[config.mk]
export PLATFORM = asap7
export DESIGN_NAME = video_timing_pattern_gen
export DESIGN_NICKNAME = d
export VERILOG_FILES = /design/src/rtl/video_timing_pkg.sv /design/src/rtl/video_sync_counter.sv /design/src/rtl/video_timing_pattern_gen.sv
export SDC_FILE = /design/constraint.sdc
export NUM_CORES = 1
export LEC_CHECK = 0
export BUFFER_PORTS_ARGS = -buffer_cell BUFx4_ASAP7_75t_R
export CORE_MARGIN = 1
export CORE_UTILIZATION = 30
export CORNER = BC
export CTS_CLUSTER_SIZE = 20
export DETAILED_ROUTE_END_ITERATION = 6
export GPL_TIMING_DRIVEN = 0
export MAX_ROUTING_LAYER = M5
export PLACE_DENSITY_LB_ADDON = 0.08
export SYNTH_ARGS = -nofsm -noshare
export SYNTH_HDL_FRONTEND = slang
export SYNTH_HIERARCHICAL = 1
export SYNTH_MINIMUM_KEEP_SIZE = 0
export SYNTH_SLANG_ARGS = --single-unit
[constraint.sdc]
# times in ps, capacitances in fF
create_clock -name clk_low -period 380 [get_ports clk_low]
set_input_delay 19 -clock clk_low [delete_from_list [all_inputs] [get_ports clk_low]]
set_output_delay 19 -clock clk_low [all_outputs]
set_load 2 [all_outputs]
[src/rtl/video_timing_pkg.sv]
// Shared constants and types for the video timing / test pattern generator.
// Default timing is 640x480@60 with a 25 MHz pixel clock.
package video_timing_pkg;

   localparam int unsigned CNT_W = 12;

   // Default 640x480@60 raster timing
   localparam int unsigned DEF_H_ACTIVE = 640;
   localparam int unsigned DEF_H_FP     = 16;
   localparam int unsigned DEF_H_SYNC   = 96;
   localparam int unsigned DEF_H_BP     = 48;
   localparam int unsigned DEF_V_ACTIVE = 480;
   localparam int unsigned DEF_V_FP     = 10;
   localparam int unsigned DEF_V_SYNC   = 2;
   localparam int unsigned DEF_V_BP     = 33;

   // Edge length of the moving box overlay
   localparam int unsigned BOX_SIZE = 32;

   typedef enum logic [1:0] {
      PAT_RED   = 2'd0,
      PAT_BARS  = 2'd1,
      PAT_CHECK = 2'd2,
      PAT_RAMP  = 2'd3
   } pattern_e;

   // 24-bit {r,g,b} colours, in left-to-right colour bar order
   localparam logic [23:0] COL_WHITE   = 24'hffffff;
   localparam logic [23:0] COL_YELLOW  = 24'hffff00;
   localparam logic [23:0] COL_CYAN    = 24'h00ffff;
   localparam logic [23:0] COL_GREEN   = 24'h00ff00;
   localparam logic [23:0] COL_MAGENTA = 24'hff00ff;
   localparam logic [23:0] COL_RED     = 24'hff0000;
   localparam logic [23:0] COL_BLUE    = 24'h0000ff;
   localparam logic [23:0] COL_BLACK   = 24'h000000;

   function automatic logic [23:0] bar_colour(input logic [2:0] idx);
      case (idx)
         3'd0:    return COL_WHITE;
         3'd1:    return COL_YELLOW;
         3'd2:    return COL_CYAN;
         3'd3:    return COL_GREEN;
         3'd4:    return COL_MAGENTA;
         3'd5:    return COL_RED;
         3'd6:    return COL_BLUE;
         default: return COL_BLACK;
      endcase
   endfunction

endpackage

[src/rtl/video_sync_counter.sv]
// Raster h/v counters plus the registered sync / data-enable / frame-start
// decode. All decoded outputs lag the counters by exactly one clock and are
// mutually aligned. pix_active is the unregistered de lookahead so the parent
// can register pixel data into the same output stage.
module video_sync_counter
   import video_timing_pkg::*;
#(
   parameter int unsigned H_ACTIVE = DEF_H_ACTIVE,
   parameter int unsigned H_FP     = DEF_H_FP,
   parameter int unsigned H_SYNC   = DEF_H_SYNC,
   parameter int unsigned H_BP     = DEF_H_BP,
   parameter int unsigned V_ACTIVE = DEF_V_ACTIVE,
   parameter int unsigned V_FP     = DEF_V_FP,
   parameter int unsigned V_SYNC   = DEF_V_SYNC,
   parameter int unsigned V_BP     = DEF_V_BP,
   parameter bit          SYNC_POL = 1'b0
) (
   input  logic             clk,
   input  logic             reset,
   output logic [CNT_W-1:0] h_cnt,
   output logic [CNT_W-1:0] v_cnt,
   output logic             pix_active,
   output logic             hsync,
   output logic             vsync,
   output logic             de,
   output logic             frame_start,
   output logic [CNT_W-1:0] x,
   output logic [CNT_W-1:0] y
);

   localparam logic [CNT_W-1:0] H_ACT    = CNT_W'(H_ACTIVE);
   localparam logic [CNT_W-1:0] V_ACT    = CNT_W'(V_ACTIVE);
   localparam logic [CNT_W-1:0] H_LAST   = CNT_W'(H_ACTIVE + H_FP + H_SYNC + H_BP - 1);
   localparam logic [CNT_W-1:0] V_LAST   = CNT_W'(V_ACTIVE + V_FP + V_SYNC + V_BP - 1);
   localparam logic [CNT_W-1:0] HS_START = CNT_W'(H_ACTIVE + H_FP);
   localparam logic [CNT_W-1:0] HS_END   = CNT_W'(H_ACTIVE + H_FP + H_SYNC);
   localparam logic [CNT_W-1:0] VS_START = CNT_W'(V_ACTIVE + V_FP);
   localparam logic [CNT_W-1:0] VS_END   = CNT_W'(V_ACTIVE + V_FP + V_SYNC);

   logic hs_c;
   logic vs_c;
   logic fs_c;

   // Combinational decode of the current counter position
   always_comb begin
      pix_active = (h_cnt < H_ACT) && (v_cnt < V_ACT);
      hs_c       = (h_cnt >= HS_START) && (h_cnt < HS_END);
      vs_c       = (v_cnt >= VS_START) && (v_cnt < VS_END);
      fs_c       = (h_cnt == '0) && (v_cnt == '0);
   end

   // Raster position: h wraps at end of line and carries into v
   always_ff @(posedge clk) begin
      if (reset) begin
         h_cnt <= '0;
         v_cnt <= '0;
      end else if (h_cnt == H_LAST) begin
         h_cnt <= '0;
         v_cnt <= (v_cnt == V_LAST) ? '0 : v_cnt + CNT_W'(1);
      end else begin
         h_cnt <= h_cnt + CNT_W'(1);
      end
   end

   // Registered output stage, one cycle behind the counters
   always_ff @(posedge clk) begin
      if (reset) begin
         hsync       <= ~SYNC_POL;
         vsync       <= ~SYNC_POL;
         de          <= 1'b0;
         frame_start <= 1'b0;
         x           <= '0;
         y           <= '0;
      end else begin
         hsync       <= hs_c ? SYNC_POL : ~SYNC_POL;
         vsync       <= vs_c ? SYNC_POL : ~SYNC_POL;
         de          <= pix_active;
         frame_start <= fs_c;
         x           <= pix_active ? h_cnt : '0;
         y           <= pix_active ? v_cnt : '0;
      end
   end

endmodule

[src/rtl/video_timing_pattern_gen.sv]
// Video timing and RGB test pattern generator (pixel clock domain).
// Optional feature macro: MOVING_BOX_EN adds a bouncing 32x32 white box
// overlaid on every pattern; without it no box registers exist.
module video_timing_pattern_gen
   import video_timing_pkg::*;
#(
   parameter int unsigned H_ACTIVE = DEF_H_ACTIVE,
   parameter int unsigned H_FP     = DEF_H_FP,
   parameter int unsigned H_SYNC   = DEF_H_SYNC,
   parameter int unsigned H_BP     = DEF_H_BP,
   parameter int unsigned V_ACTIVE = DEF_V_ACTIVE,
   parameter int unsigned V_FP     = DEF_V_FP,
   parameter int unsigned V_SYNC   = DEF_V_SYNC,
   parameter int unsigned V_BP     = DEF_V_BP,
   parameter bit          SYNC_POL = 1'b0
) (
   input  logic             clk_low,
   input  logic             reset,
   input  logic [1:0]       pattern_sel,
   output logic             hsync,
   output logic             vsync,
   output logic             de,
   output logic [CNT_W-1:0] x,
   output logic [CNT_W-1:0] y,
   output logic [7:0]       red,
   output logic [7:0]       green,
   output logic [7:0]       blue,
   output logic             frame_start
);

   localparam logic [CNT_W-1:0] BAR_W = CNT_W'(H_ACTIVE / 8);

   logic [CNT_W-1:0] h_cnt;
   logic [CNT_W-1:0] v_cnt;
   logic             pix_active;
   logic             frame_origin;
   pattern_e         pat_q;
   pattern_e         pat_cur;
   logic [2:0]       bar_idx;
   logic [23:0]      colour_c;
   logic [23:0]      pix_c;

   video_sync_counter #(
      .H_ACTIVE (H_ACTIVE),
      .H_FP     (H_FP),
      .H_SYNC   (H_SYNC),
      .H_BP     (H_BP),
      .V_ACTIVE (V_ACTIVE),
      .V_FP     (V_FP),
      .V_SYNC   (V_SYNC),
      .V_BP     (V_BP),
      .SYNC_POL (SYNC_POL)
   ) u_sync (
      .clk         (clk_low),
      .reset       (reset),
      .h_cnt       (h_cnt),
      .v_cnt       (v_cnt),
      .pix_active  (pix_active),
      .hsync       (hsync),
      .vsync       (vsync),
      .de          (de),
      .frame_start (frame_start),
      .x           (x),
      .y           (y)
   );

   assign frame_origin = (h_cnt == '0) && (v_cnt == '0);

   // Latch the requested pattern only at the frame origin so frames never tear
   always_ff @(posedge clk_low) begin
      if (reset) begin
         pat_q <= PAT_RED;
      end else if (frame_origin) begin
         pat_q <= pattern_e'(pattern_sel);
      end
   end

   // Pixel (0,0) already belongs to the newly selected pattern
   always_comb begin
      pat_cur = frame_origin ? pattern_e'(pattern_sel) : pat_q;
      bar_idx = 3'(h_cnt / BAR_W);
      case (pat_cur)
         PAT_RED:   colour_c = COL_RED;
         PAT_BARS:  colour_c = bar_colour(bar_idx);
         PAT_CHECK: colour_c = (h_cnt[5] ^ v_cnt[5]) ? COL_BLACK : COL_WHITE;
         default:   colour_c = {h_cnt[9:2], h_cnt[9:2], h_cnt[9:2]};
      endcase
   end

`ifdef MOVING_BOX_EN
   localparam logic [CNT_W-1:0] H_LAST = CNT_W'(H_ACTIVE + H_FP + H_SYNC + H_BP - 1);
   localparam logic [CNT_W-1:0] V_LAST = CNT_W'(V_ACTIVE + V_FP + V_SYNC + V_BP - 1);
   localparam logic [CNT_W-1:0] BOX_XMAX = CNT_W'(H_ACTIVE - BOX_SIZE);
   localparam logic [CNT_W-1:0] BOX_YMAX = CNT_W'(V_ACTIVE - BOX_SIZE);
   localparam logic [CNT_W-1:0] BOX_SZ   = CNT_W'(BOX_SIZE);

   logic [CNT_W-1:0] box_x;
   logic [CNT_W-1:0] box_y;
   logic             box_x_dn;
   logic             box_y_dn;
   logic             in_box;

   // Step the box origin in the last blanking cycle of each frame, so the new
   // position takes effect exactly at the pixel that frame_start announces
   always_ff @(posedge clk_low) begin
      if (reset) begin
         box_x    <= '0;
         box_y    <= '0;
         box_x_dn <= 1'b0;
         box_y_dn <= 1'b0;
      end else if ((h_cnt == H_LAST) && (v_cnt == V_LAST)) begin
         if (!box_x_dn) begin
            if (box_x == BOX_XMAX) begin
               box_x_dn <= 1'b1;
               box_x    <= box_x - CNT_W'(1);
            end else begin
               box_x    <= box_x + CNT_W'(1);
            end
         end else begin
            if (box_x == '0) begin
               box_x_dn <= 1'b0;
               box_x    <= box_x + CNT_W'(1);
            end else begin
               box_x    <= box_x - CNT_W'(1);
            end
         end
         if (!box_y_dn) begin
            if (box_y == BOX_YMAX) begin
               box_y_dn <= 1'b1;
               box_y    <= box_y - CNT_W'(1);
            end else begin
               box_y    <= box_y + CNT_W'(1);
            end
         end else begin
            if (box_y == '0) begin
               box_y_dn <= 1'b0;
               box_y    <= box_y + CNT_W'(1);
            end else begin
               box_y    <= box_y - CNT_W'(1);
            end
         end
      end
   end

   assign in_box = (h_cnt >= box_x) && (h_cnt < box_x + BOX_SZ) &&
                   (v_cnt >= box_y) && (v_cnt < box_y + BOX_SZ);
`endif

   // Apply the optional overlay on top of the selected pattern
   always_comb begin
      pix_c = colour_c;
`ifdef MOVING_BOX_EN
      if (in_box) pix_c = COL_WHITE;
`endif
   end

   // Register pixel data in the same stage as de; blanking is always black
   always_ff @(posedge clk_low) begin
      if (reset) begin
         {red, green, blue} <= '0;
      end else if (!pix_active) begin
         {red, green, blue} <= '0;
      end else begin
         {red, green, blue} <= pix_c;
      end
   end

endmodule

[asap7_excerpts/config.mk]
# From asap7/config.mk (excerpt)
# A value set with ?= is a default, which the design's own settings replace.
export DONT_USE_CELLS          = *x1p*_ASAP7* *xp*_ASAP7*
export DONT_USE_CELLS          += SDF* ICG*
export PLACE_DENSITY ?= 0.60
export MIN_ROUTING_LAYER       ?= M2
export MIN_CLK_ROUTING_LAYER   ?= M4
export MAX_ROUTING_LAYER       ?= M7
[asap7_excerpts/tech.lef]
# From asap7/lef/asap7_tech_1x_201209.lef (excerpt)
LAYER M1
  TYPE ROUTING ;
  DIRECTION VERTICAL ;
  PITCH 0.036 ;
  WIDTH 0.018 ;
END M1
LAYER M2
  TYPE ROUTING ;
  DIRECTION HORIZONTAL ;
  WIDTH 0.018 ;
  PITCH 0.045 0.036 ;
END M2
LAYER M3
  TYPE ROUTING ;
  DIRECTION VERTICAL ;
  PITCH 0.036 ;
  WIDTH 0.018 ;
END M3
LAYER M4
  TYPE ROUTING ;
  DIRECTION HORIZONTAL ;
  PITCH 0.048 ;
  WIDTH 0.024 ;
END M4
LAYER M5
  TYPE ROUTING ;
  DIRECTION VERTICAL ;
  PITCH 0.048 ;
  WIDTH 0.024 ;
END M5
LAYER M6
  TYPE ROUTING ;
  DIRECTION HORIZONTAL ;
  PITCH 0.064 ;
  WIDTH 0.032 ;
END M6
LAYER M7
  TYPE ROUTING ;
  DIRECTION VERTICAL ;
  PITCH 0.064 ;
  WIDTH 0.032 ;
  TYPE ROUTING ;
  DIRECTION VERTICAL ;
END M7
# From asap7/lef/asap7sc7p5t_28_R_1x_220121a.lef (excerpt)
SITE asap7sc7p5t
  CLASS CORE ;
  SIZE 0.054 BY 0.270 ;
END asap7sc7p5t
[asap7_excerpts/setRC.tcl]
# From asap7/setRC.tcl (excerpt)
# Resistance in kohm and capacitance in fF, per um of wire. Final timing uses extracted values instead.
set_layer_rc -layer M2 -resistance 4.62311E-02 -capacitance 1.84542E-01
set_layer_rc -layer M3 -resistance 3.63251E-02 -capacitance 1.53955E-01
set_layer_rc -layer M4 -resistance 2.03083E-02 -capacitance 1.89434E-01
set_layer_rc -layer M5 -resistance 1.93005E-02 -capacitance 1.71593E-01
set_layer_rc -layer M6 -resistance 1.18619E-02 -capacitance 1.76146E-01
set_layer_rc -layer M7 -resistance 1.25311E-02 -capacitance 1.47030E-01
set_wire_rc -signal -resistance 3.23151E-02 -capacitance 1.73323E-01
set_wire_rc -clock -resistance 5.13971E-02 -capacitance 1.44549E-01
[asap7_excerpts/cells.lib]
/* Excerpt of the cell library that the flow read, with its values unchanged. It holds, for a
   selection of cell families, the type with the most total area after synthesis of run 1. Some
   cells of the worst setup path after layout of run 1 are included. Some of that path's arcs have
   their delay table, in full. Of an arc's conditions, only those that set its delay on the path are
   kept. Units and nominal conditions, the same in each file, are given once. Everything else is
   left out. */
/* asap7/lib/NLDM/asap7sc7p5t_AO_RVT_FF_nldm_211120.lib.gz */
library (asap7sc7p5t_AO_RVT_FF_nldm_211120) {
  delay_model : table_lookup;
  capacitive_load_unit (1,ff);
  leakage_power_unit : "1pW";
  time_unit : "1ps";
  voltage_unit : "1V";
  nom_temperature : 0;
  nom_voltage : 0.77;
  operating_conditions (PVT_0P77V_0C) {
    process : 1;
    temperature : 0;
    voltage : 0.77;
  }
  lu_table_template (delay_template_7x7_x1) {
    variable_1 : input_net_transition;
    variable_2 : total_output_net_capacitance;
  }
  cell (AO32x1_ASAP7_75t_R) {
    area : 0.11664;
    pin (Y) {
      direction : output;
      function : "(A1 * A2 * A3) + (B1 * B2)";
      timing () {
        related_pin : "B1";
        timing_sense : positive_unate;
        timing_type : combinational;
        when : "(A1 * A2 * !A3 * B2)";
        cell_fall (delay_template_7x7_x1) {
          index_1 ("5, 10, 20, 40, 80, 160, 320");
          index_2 ("0.72, 1.44, 2.88, 5.76, 11.52, 23.04, 46.08");
          values ( \
            "20.4311, 22.8672, 26.9813, 34.2047, 47.7823, 74.5091, 127.778", \
            "21.7358, 24.1981, 28.2935, 35.5309, 49.246, 76.0279, 129.189", \
            "24.8288, 27.2882, 31.3918, 38.6224, 52.2171, 78.9427, 132.216", \
            "30.4874, 32.9445, 36.994, 44.3208, 57.8847, 84.6183, 137.905", \
            "38.0881, 40.7153, 44.9791, 52.3462, 66.1005, 92.9398, 146.157", \
            "49.0843, 51.9685, 56.4631, 63.9756, 77.723, 104.491, 158.068", \
            "64.5204, 67.8413, 72.8193, 80.6986, 94.5604, 121.354, 174.719" \
          );
        }
      }
    }
    pin (A1) {
      direction : input;
      capacitance : 0.555933;
    }
    pin (A2) {
      direction : input;
      capacitance : 0.469737;
    }
    pin (A3) {
      direction : input;
      capacitance : 0.517448;
    }
    pin (B1) {
      direction : input;
      capacitance : 0.485909;
    }
    pin (B2) {
      direction : input;
      capacitance : 0.443089;
    }
  }
}
/* asap7/lib/NLDM/asap7sc7p5t_INVBUF_RVT_FF_nldm_220122.lib.gz */
library (asap7sc7p5t_INVBUF_RVT_FF_nldm_211120) {
  lu_table_template (delay_template_7x7_x1) {
    variable_1 : input_net_transition;
    variable_2 : total_output_net_capacitance;
  }
  cell (INVx1_ASAP7_75t_R) {
    area : 0.04374;
    leakage_power () {
      value : 32.6162;
    }
    pin (Y) {
      direction : output;
      function : "!A";
      timing () {
        related_pin : "A";
        timing_sense : negative_unate;
        timing_type : combinational;
        cell_rise (delay_template_7x7_x1) {
          index_1 ("5, 10, 20, 40, 80, 160, 320");
          index_2 ("0.72, 1.44, 2.88, 5.76, 11.52, 23.04, 46.08");
          values ( \
            "5.14806, 7.10554, 10.9386, 18.4988, 33.611, 63.8098, 124.057", \
            "6.61307, 8.77241, 12.5882, 20.1878, 35.2695, 65.3812, 125.717", \
            "8.68634, 11.5546, 16.0743, 23.6779, 38.7117, 68.7532, 129.057", \
            "11.5826, 15.3862, 21.4407, 30.6086, 45.8807, 76.0423, 136.01", \
            "15.5679, 20.7902, 28.861, 41.2033, 59.6935, 89.9615, 149.886", \
            "21.3729, 28.3053, 39.0587, 55.8996, 80.5968, 117.616, 178.899", \
            "30.1036, 39.2435, 53.6985, 75.924, 109.691, 159.007, 233.942" \
          );
        }
      }
    }
    pin (A) {
      direction : input;
      capacitance : 0.683716;
    }
  }
}
/* asap7/lib/NLDM/asap7sc7p5t_SIMPLE_RVT_FF_nldm_211120.lib.gz */
library (asap7sc7p5t_SIMPLE_RVT_FF_nldm_250407) {
  cell (AND3x1_ASAP7_75t_R) {
    area : 0.08748;
    cell_leakage_power : 64.4823;
    leakage_power () {
      value : 64.4823;
    }
    pin (Y) {
      direction : output;
      function : "(A * B * C)";
    }
    pin (A) {
      direction : input;
      capacitance : 0.653322;
    }
    pin (B) {
      direction : input;
      capacitance : 0.612447;
    }
    pin (C) {
      direction : input;
      capacitance : 0.645417;
    }
  }
}
/* asap7/lib/NLDM/asap7sc7p5t_SEQ_RVT_FF_nldm_220123.lib */
library (asap7sc7p5t_SEQ_RVT_FF_nldm_220123) {
  lu_table_template (delay_template_7x7) {
    variable_1 : input_net_transition;
    variable_2 : total_output_net_capacitance;
  }
  cell (DFFHQNx1_ASAP7_75t_R) {
    area : 0.2916;
    leakage_power () {
      value : 150.698;
    }
    pin (QN) {
      direction : output;
      function : "IQN";
      timing () {
        related_pin : "CLK";
        timing_sense : non_unate;
        timing_type : rising_edge;
        cell_fall (delay_template_7x7) {
          index_1 ("5, 10, 20, 40, 80, 160, 320");
          index_2 ("0.72, 1.44, 2.88, 5.76, 11.52, 23.04, 46.08");
          values ( \
            "32.221, 35.789, 41.5655, 50.4255, 65.2031, 92.4605, 145.878", \
            "33.746, 37.3171, 43.095, 51.954, 66.7169, 93.9906, 147.409", \
            "36.461, 40.0331, 45.8049, 54.6668, 69.46, 96.7046, 150.123", \
            "40.3932, 43.9543, 49.7248, 58.5865, 73.3693, 100.627, 154.045", \
            "45.564, 49.1282, 54.8955, 63.7651, 78.5317, 105.809, 159.231", \
            "52.3004, 55.8437, 61.6145, 70.4879, 85.2735, 112.537, 165.966", \
            "60.604, 64.1543, 69.9242, 78.7897, 93.5819, 120.861, 174.31" \
          );
        }
      }
    }
    pin (CLK) {
      direction : input;
      capacitance : 0.52201;
    }
    pin (D) {
      direction : input;
      capacitance : 0.62135;
    }
    ff (IQN,IQNN) {
      clocked_on : "CLK";
      next_state : "!D";
    }
  }
}
==> Yosys cells after proc, flatten, opt, wreduce, memory -nomap -nowiden <==
Index checks and enable logic that the tools add are counted.
{ "totals": {"regBits": 78, "in_bits": 4, "output_inout_bits": 52, "elab_cells": 50} }
{ "classes": {"add_sub_neg": 2, "n_div": 1, "magnitude_cmp": 6, "eq_ne": 10, "muxes": 7, "bitwise_logic": 2, "n_reduce_logical": 10} }
{ "op_table": {"columns": ["cell", "count"], "rows": [
  ["$pmux 24 s7", 1],
  ["$pmux 24 s3", 1],
  ["$add 12x1->12 const B", 2],
  ["$eq 12x10->1 const B", 2],
  ["$logic_not 12->1", 2],
  ["$lt 12x10->1 const B", 2],
  ["$lt 12x9->1 const B", 2],
  ["$mux 24", 1],
  ["$div 12x7->12 const B", 1],
  ["$ge 12x10->1 const B", 1],
  ["$ge 12x9->1 const B", 1],
  ["$mux 12", 1],
  ["$eq 3x3->1 const B", 3],
  ["$eq 3x2->1 const B", 2],
  ["$logic_and 1x1->1", 4],
  ["$reduce_or 2->1", 2],
  ["$eq 3x1->1 const B", 1],
  ["$logic_not 3->1", 1],
  ["$eq 2x1->1 const B", 1],
  ["$eq 2x2->1 const B", 1],
  ["$logic_not 2->1", 1],
  ["$mux 1", 2],
  ["$mux 2", 1],
  ["$not 1->1", 1],
  ["$xor 1x1->1", 1]
]} }

==> Depth between registers and ports, before layout <==
Gate-level depths: netlist of run 1.
{ "logic_depth": {"depth_word": 5, "depth_mapped": 11} }

==> Cells and area by module <==
Netlist of run 1, hierarchy kept.
{ "modules_own_cells": {"columns": ["mod", "n_inst", "cells_per_inst", "area_each_um2"], "rows": [
  ["video_sync_counter", 1, 248, 31.274],
  ["video_timing_pattern_gen", 1, 208, 24.655]
]} }

==> Worst setup path after synthesis of run 1 <==
OpenSTA, ideal clock, no wires.
{ "synth_path": {"path_type": "register to register", "startpoint": "reg u_sync.h_cnt[7]", "endpoint": "reg blue[7]", "setup_time_ps": 14.9, "arrival_ps": 239.9, "required_time_ps": 365.1, "setup_slack_ps": 125.2, "stages_incl_launch_ff": 12, "path_buffers": 3, "synth_period_minus_slack_ps": 254.8, "path_cell_list": "DFFHQNx1 > BUFx2 > INVx1 > BUFx3 > OR4x1 > NOR2x1 > AND3x1 > AND3x1 > AO21x2 > BUFx6f > AND3x1 > OR3x2"} }
{ "synth_between": {"elab_chain_cells": 5, "elab_cells_between_ends": 20} }
{ "synth_rtl": {"columns": ["element", "line", "text"], "rows": [
  ["start: declaration", "video_sync_counter.sv:20", "output logic [CNT_W-1:0] h_cnt,"],
  ["start signal: assignment", "video_sync_counter.sv:61", "h_cnt <= h_cnt + CNT_W'(1);"],
  ["parallel branches: the longest is 5 deep, another holds $div 12x7->12", null, null],
  ["end signal: assignment", "video_timing_pattern_gen.sv:164", "{red, green, blue} <= pix_c;"],
  ["end: declaration", "video_timing_pattern_gen.sv:27", "output logic [7:0] blue,"]
]} }
Parallel ways; which one is timed is not known.
A chain may end at the register's enable or synchronous reset.

==> Worst setup path in the final report of run 1 <==
{ "layout_path": {"startpoint": "reg u_sync.h_cnt[6]", "endpoint": "reg red[0]"} }
{ "layout_between": {"elab_chain_cells": 5, "elab_cells_between_ends": 20} }
{ "layout_rtl": {"columns": ["element", "line", "text"], "rows": [
  ["parallel branches: the longest is 5 deep, another holds $div 12x7->12", null, null],
  ["end signal: assignment", "video_timing_pattern_gen.sv:164", null],
  ["end: declaration", "video_timing_pattern_gen.sv:25", "output logic [7:0] red,"]
]} }
Parallel ways; which one is timed is not known.

==> Use of the excerpt's cells after synthesis of run 1 <==
{ "synth_cell_usage": {"columns": ["lib_cell", "count", "area_um2"], "rows": [
  ["DFFHQNx1", 78, 22.745],
  ["INVx1", 89, 3.893],
  ["AND3x1", 42, 3.674],
  ["AO32x1", 5, 0.583],
  ["other types (37)", 242, 25.034],
  ["all cells", 456, 55.929]
]} }

==> Slew, load and delay along the final worst setup path of run 1 <==
With extracted wires. A load is pins plus wire; the timer also models wire resistance, so a delay can differ from the table's value at that load.
{ "layout_launch": {"path_type": "register to register", "launch_clock_arrival_ps": 47.6} }
{ "layout_arcs": {"columns": ["lib_cell", "pins", "edge_in_out", "input_wire_delay_ps", "in_slew_ps", "fanout", "load_fF", "arc_delay_ps"], "rows": [
  ["DFFHQNx1", "CLK -> QN", "rise -> fall", 0.0, 18.3, 6, 6.29, 55.3],
  ["INVx1", "A -> Y", "fall -> rise", 0.5, 42.0, 6, 5.91, 31.3],
  ["INVx2", "A -> Y", "rise -> fall", 0.5, 43.5, 7, 6.56, 19.7],
  ["OR3x1", "A -> Y", "fall -> fall", 0.6, 26.7, 3, 2.94, 30.5],
  ["OA21x2", "A2 -> Y", "fall -> fall", 0.1, 20.2, 1, 0.70, 20.1],
  ["AO32x1", "B1 -> Y", "fall -> fall", 0.1, 6.3, 4, 4.00, 29.8],
  ["AO22x1", "A1 -> Y", "fall -> fall", 0.7, 25.5, 1, 0.87, 23.3],
  ["AO221x1", "A1 -> Y", "fall -> fall", 0.1, 9.0, 1, 0.83, 21.6],
  ["BUFx3", "A -> Y", "fall -> fall", 0.1, 9.3, 8, 6.38, 17.6],
  ["OA21x2", "A2 -> Y", "fall -> fall", 1.6, 15.7, 1, 0.69, 18.7]
]} }
{ "layout_capture": {"arrival_ps": 319.6, "required_time_ps": 425.3, "setup_slack_ps": 105.6} }

==> reports/metrics.cfg, run 1 <==
[outcome]
status = finished clean

[detailed_routing]
drtIter0Drc = 89
wl_mm = 1.12
wl_per_cell_um = 1.77
postRouteAntennaNets = 0
vias_per_cell = 6.11
route.detailed.drc = 0
vias = 3872
first_pass_iters = 3

[synthesis]
synth_top_cell_area_share_pct = 40.7
synth_cell_types = 41
synthCells = 456
avgSynthCellArea_um2 = 0.123
synth_area_leaders = DFFHQNx1 41%, INVx1 7.0%, AND3x1 6.6%
synthTopCellsByCount = 89 x INVx1, 78 x DFFHQNx1, 42 x AND3x1, 26 x NOR2x1, 24 x OR3x1
synth_most_common_cell = INVx1
synthArstFlopShare_pct = 0
ys_seq_area_share_pct = 40.7
syn_area_um2 = 55.9
yosys_register_bits = 78
yosys_warnings = 33
ys.flop_type = DFFHQNx1
yosys.area.top_type = DFFHQNx1

[cells_and_area]
antenna_cells = 0
seq_area_um2 = 22.7
multiInputGateArea_um2 = 26.4
nets = 533
syn2layout_area_growth_pct = 19.7
fillers = 941
post-route-util_pct = 36.4
drive_gt1_share_pct = 33.5

[worst_setup_path]
crit_fanout = 8
worst_setup_path_end_kind = flip-flop
arrival_ps = 320
cp-start-kind = flip-flop
cp.required_ps = 425
path_class = flip-flop to flip-flop

[timing]
rsz0062_at_grt = no
setup_ws_ps = 106
tightest_slew_ps = 48.7
clock.fmax_ghz = 3.64
setup_viol_count_final = 0
skew_ps = 3.24
period_share_pct = 72.2
period_minus_slack_ps = 274
maxSlewViolCount = 0
slew_headroom_pct = 84.8
holdWs_ps = 6.05
hold_viol = 0
fin_setup_tns_ps = 0

[clock_network]
tritoncts = built
htree_levels = 3
cts_root_buf = BUFx4
cts_made_buffers = 9
clk-insertion-delay-late_ps = 48
ctsResizeCount = 0
clock-sinks = 78
clkSlewWorstSetupHoldPaths_ps = 19
clockBufferDepth = 2

[floorplan]
start_util_pct = 30.4
rows = 50
core_um2 = 184
die_h_um = 15.7
ios = 56
fp.dieArea_um2 = 245
fp.dieW_um = 15.7

[global_route]
grt_max_degree = 14
grt_util_all_layers_pct = 7.57
grt_pass1_wl_mm = 1.81
grt_pass1_vias = 3727
grt_overflow = 0

[placed_design]
place_congestion = 0.556
portBuffers = 55
hpwl_um = 840
place_ws_ps = 106

[hold_path]
holdCritPathClass = primary input to flip-flop

[pwr]
p_leak_nw = 45.3
ir_worst_vdd_v = 0.00219
power_density_nw_per_um2 = 9950
fin_total_pwr_w = 0.000666

[flow_run]
drv_cap = 0

## final cells by class
| cell class | instances | share of cell area, % |
|---|---|---|
| Clock inverter | 2 | 0.327 |
| Multi-Input combinational cell | 254 | 39.5 |
| Tie cell | 5 | 0.327 |
| Timing Repair Buffer | 58 | 8.71 |
| Buffer | 32 | 4.01 |
| Sequential cell | 78 | 34.0 |
| Inverter | 91 | 5.99 |
| Clock buffer | 14 | 2.77 |
| Tap cell | 100 | 4.36 |
## stage by stage
step	area (µm²)	instances
3_5_place_dp	64.6	615
4_1_cts	66.9	634
6_report	66.9	634
3_3_place_gp	64.6	615
2_1_floorplan	56.1	460
5_1_grt	66.9	634
## per-layer routing
metal	global-route usage, %	vias up	routed length [µm]
M1	-	1644	-
M6	-	0	0
M5	2.53	0	45
M4	1.58	46	53
M2	12.1	2049	455
M3	12.0	133	567
M7	-	-	0
## cell usage in the layout, fill, tap and decap left out, drive strengths merged, types with 5 or more instances in the layout
cell type,synthesis,layout
AND2,21,21
AND3,43,43
AND5,5,5
AO21,10,10
AO32,5,5
BUF,32,104
DFFHQN,78,78
INV,91,93
NAND2,14,14
NOR2,27,27
OA21,19,19
OA211,8,8
OAI21,14,14
OR2,7,7
OR3,26,26
OR4,18,18
OR5,7,7
TIELO,1,5
XNOR2,7,7
## final timing paths
kind / startpoint / end / slack (ps) / cells after the start
max: u_sync/h_cnt[6]$_SDFF_PP0_ / red[0]$_SDFF_PP0_ / 106 / 9
min: pattern_sel[0] / pat_q[0]$_SDFF_PP0_ / 6 / 4
max reg2reg: u_sync/h_cnt[6]$_SDFF_PP0_ / red[0]$_SDFF_PP0_ / 106 / 9
min reg2reg: u_sync/h_cnt[2]$_SDFF_PP0_ / u_sync/x[2]$_SDFF_PP0_ / 43 / 1
## cell families (layout without fill, tap and decap cells)
logic type             after synthesis  count (layout)  synth area share (%)
XOR/XNOR                             8               8                  2.32
flip-flops                          78              78                  40.7
other                                1               5                0.0782
AO/OA/AOI/OAI                       71              71                  14.7
buffers and inverters              123             197                  12.0
AND/OR/NAND/NOR                    175             175                  30.2
## what timing repair did
action | in CTS | in global routing
setup endpoints to repair | 0 | 0
setup buffers | 0 | 0
hold buffers | 3 | 0
hold endpoints to repair | 2 | 0
## where the power goes
part	internal [W]	leakage (nW)	switching, W
sequential	0.000328	12.5	0.00000672
clock	0.000127	1.72	0.000115
combinational	0.0000489	31.1	0.0000411
total	0.000503	45.3	0.000163
## sequential cells by signal, summed over array words and instances, names as in the netlist
name,count
u_sync/h_cnt,12
u_sync/y,12
u_sync/vsync,1
u_sync/x,12
u_sync/v_cnt,12
blue,8
u_sync/de,1
u_sync/hsync,1
pat_q,2
red,8
u_sync/frame_start,1
green,8
## worst max-delay path, stage by stage, from the launching register on
cell and delay [ps]:
DFFHQNx1 55, INVx1 31, INVx2 20, OR3x1 30, OA21x2 20, AO32x1 30
AO22x1 23, AO221x1 22, BUFx3 18, OA21x2 19
Power figures use the tool's default switching activity.
==> inputs of run 2 (changes only) <==
==> constraint.sdc (replaced) <==
# times in ps, capacitances in fF
create_clock -name clk_low -period 270 [get_ports clk_low]
set_input_delay 13.5 -clock clk_low [delete_from_list [all_inputs] [get_ports clk_low]]
set_output_delay 13.5 -clock clk_low [all_outputs]
set_load 2 [all_outputs]
==> reports/metrics.cfg, run 2 (synthesis gave the netlist of run 1 again) <==
[outcome]
status = finished clean

[worst_setup_path]
worst_setup_path_end_kind = flip-flop
critical-path-max-stage-delay_ps = 40  ; -16 ps
cp-start-kind = flip-flop
path_cells = BUFx4f -> INVx1 -> BUFx3 -> OR4x1 -> NOR2x1 -> AND3x2 -> AND3x1 -> OA21x2 -> AO21x1 -> OA21x2
crit_path_frequent_cell = OA21x2
arrival_ps = 302  ; -17 ps
cp.required_ps = 311  ; -115 ps
cp_slowest_cell = DFFHQNx1
path_class = flip-flop to flip-flop
crit_fanout = 10  ; +2

[timing]
rsz0062_at_grt = no
holdWs_ps = 8.59  ; +2.54 ps
slew_headroom_pct = 84.7  ; about the same
clock.fmax_ghz = 3.82  ; +4.9%
period_share_pct = 96.9  ; +25 points
maxSlewViolCount = 0  ; unchanged
tightest_slew_ps = 48.8  ; +0.141 ps
skew_ps = 3.16  ; -0.0785 ps
period_minus_slack_ps = 262  ; -12.8 ps
setup_viol_count_final = 0  ; unchanged
hold_viol = 0  ; unchanged

[detailed_routing]
route.detailed.drc = 0  ; unchanged
wl_mm = 1.13  ; +0.45%
wl_per_cell_um = 1.76  ; -0.18%
postRouteAntennaNets = 0  ; unchanged
vias_per_cell = 6.10  ; -0.19%
drtIter0Drc = 84  ; -5.6%
vias = 3889  ; +0.44%
first_pass_iters = 3  ; unchanged

[pwr]
pwr-share-comb_pct = 13.8  ; +0.3 points
fin_total_pwr_w = 0.000941  ; +41%
p_int_w = 0.000711  ; +41%
switching_share_pct = 24.4  ; +0.042 points
power_density_nw_per_um2 = 14000  ; +40%
seq_power_share_pct = 50.1  ; about the same
clkPwrFrac_pct = 36.2  ; about the same
switchingPower_w = 0.000230  ; +42%
p_leak_nw = 45.9  ; +1.2%
ir_worst_vdd_v = 0.00309  ; +41%

[global_route]
grt_pass1_vias = 3732  ; +0.13%
use_m4_pct = 1.58  ; unchanged
m2_usage_pct = 12.2  ; +0.015 points
grt_util_all_layers_pct = 7.58  ; +0.011 points
grt_max_degree = 14  ; unchanged
top_usage_layer = M2
grt_overflow = 0  ; unchanged
grt_pass1_wl_mm = 1.81  ; +0.17%
use_m3_pct = 12.1  ; +0.025 points

[clock_network]
clk-insertion-delay-late_ps = 49  ; about the same
cts_root_buf = BUFx4
tritoncts = built
clkSlewWorstSetupHoldPaths_ps = 19  ; about the same
cts_made_buffers = 9  ; unchanged
clock-sinks = 78  ; unchanged
clockBufferDepth = 2  ; unchanged
htree_levels = 3  ; unchanged

[cells_and_area]
nets = 537  ; +0.75%
syn2layout_area_growth_pct = 20.5
antenna_cells = 0  ; unchanged
layout_common_cells = 85 x INVx1, 77 x DFFHQNx1, 64 x BUFx4, 41 x AND3x1, 26 x NOR2x1
final_common_cell = INVx1
drive_gt1_share_pct = 35.1  ; +1.6 points

[floorplan]
die_h_um = 15.7  ; unchanged
start_util_pct = 30.4  ; unchanged
fp.dieArea_um2 = 245  ; unchanged
ios = 56  ; unchanged
rows = 50  ; unchanged
core_um2 = 184  ; unchanged
fp.dieW_um = 15.7  ; unchanged

[hold_path]
holdCritPathClass = primary input to flip-flop

[placed_design]
place_congestion = 0.556  ; unchanged
portBuffers = 55  ; unchanged
hpwl_um = 840  ; unchanged

[flow_run]
drv_cap = 0  ; unchanged

run 2: cell types whose count changed in the layout (fill, tap and decap cells not counted), sizes merged:
cell	before	now
BUF	104	108
run 2: per-layer routing:
| metal | part of all wire [%] | wire (µm) |
|---|---|---|
| M4 | 5.0 | 56 |
| M7 | 0 | 0 |
| M3 | 50 | 568 |
| M5 | 4.1 | 46 |
| M2 | 40 | 454 |
| M6 | 0 | 0 |
run 2: worst max-delay path: cells and delay by family, from the launching register on:
kind                   cells  cell delay [ps]
flip-flops                 1               40
AO/OA/AOI/OAI              3               67
AND/OR/NAND/NOR            4               91
buffers and inverters      3               49
run 2: path summary, 6_finish.rpt:
check	start	to	slack [ps]	cells after the start
setup / recovery	u_sync/h_cnt[7]$_SDFF_PP0_	green[6]$_SDFF_PP0_	8	10
setup reg to reg	u_sync/h_cnt[7]$_SDFF_PP0_	green[6]$_SDFF_PP0_	8	10
hold / removal	reset	u_sync/hsync$_SDFF_PP1_	9	3
hold reg to reg	u_sync/h_cnt[2]$_SDFF_PP0_	u_sync/x[2]$_SDFF_PP0_	43	1
run 2: power groups by stage:
stage          Sequential [W]  Clock [W]  Combinational [W]
6_report             0.000471   0.000340           0.000130
4_1_cts              0.000471   0.000347           0.000129
2_1_floorplan        0.000486          0          0.0000832
3_3_place_gp         0.000487          0           0.000127
3_5_place_dp         0.000487          0           0.000127
5_1_grt              0.000472   0.000360           0.000136
run 2: area by class of cell:
type                       count  area [µm²]
fill                         948         116
multi-input combinational    254        26.5
sequential                    78        22.8
timing repair buffer          62        6.15
inverter                      91        4.07
tap                          100        2.92
buffer                        32        2.74
clock buffer                  14        1.85
clock inverter                 2       0.219
tie                            5       0.219
run 2: metrics by stage:
| step | std cells | setup TNS, ps | util (%) | area [µm²] | setup slack, ps |
|---|---|---|---|---|---|
| 3_5_place_dp | 615 | -45.7 | 35.2 | 64.6 | -4.40 |
| 2_1_floorplan | 460 | 0 | - | 56.1 | 15.2 |
| 4_1_cts | 635 | 0 | 36.5 | 67.1 | 2.64 |
| 3_3_place_gp | 615 | -46.0 | 35.2 | 64.6 | -5.36 |
| 6_report | 638 | 0 | 36.7 | 67.4 | 8.41 |
| 5_1_grt | 638 | 0 | 36.7 | 67.4 | 0.986 |
run 2: repair_timing:
action,in CTS,in global routing
resized for setup,4,5
setup endpoints to repair,10,18
endpoints found under the hold margin,3,1
setup buffers,0,2
pin swaps,0,1
hold buffers,4,1
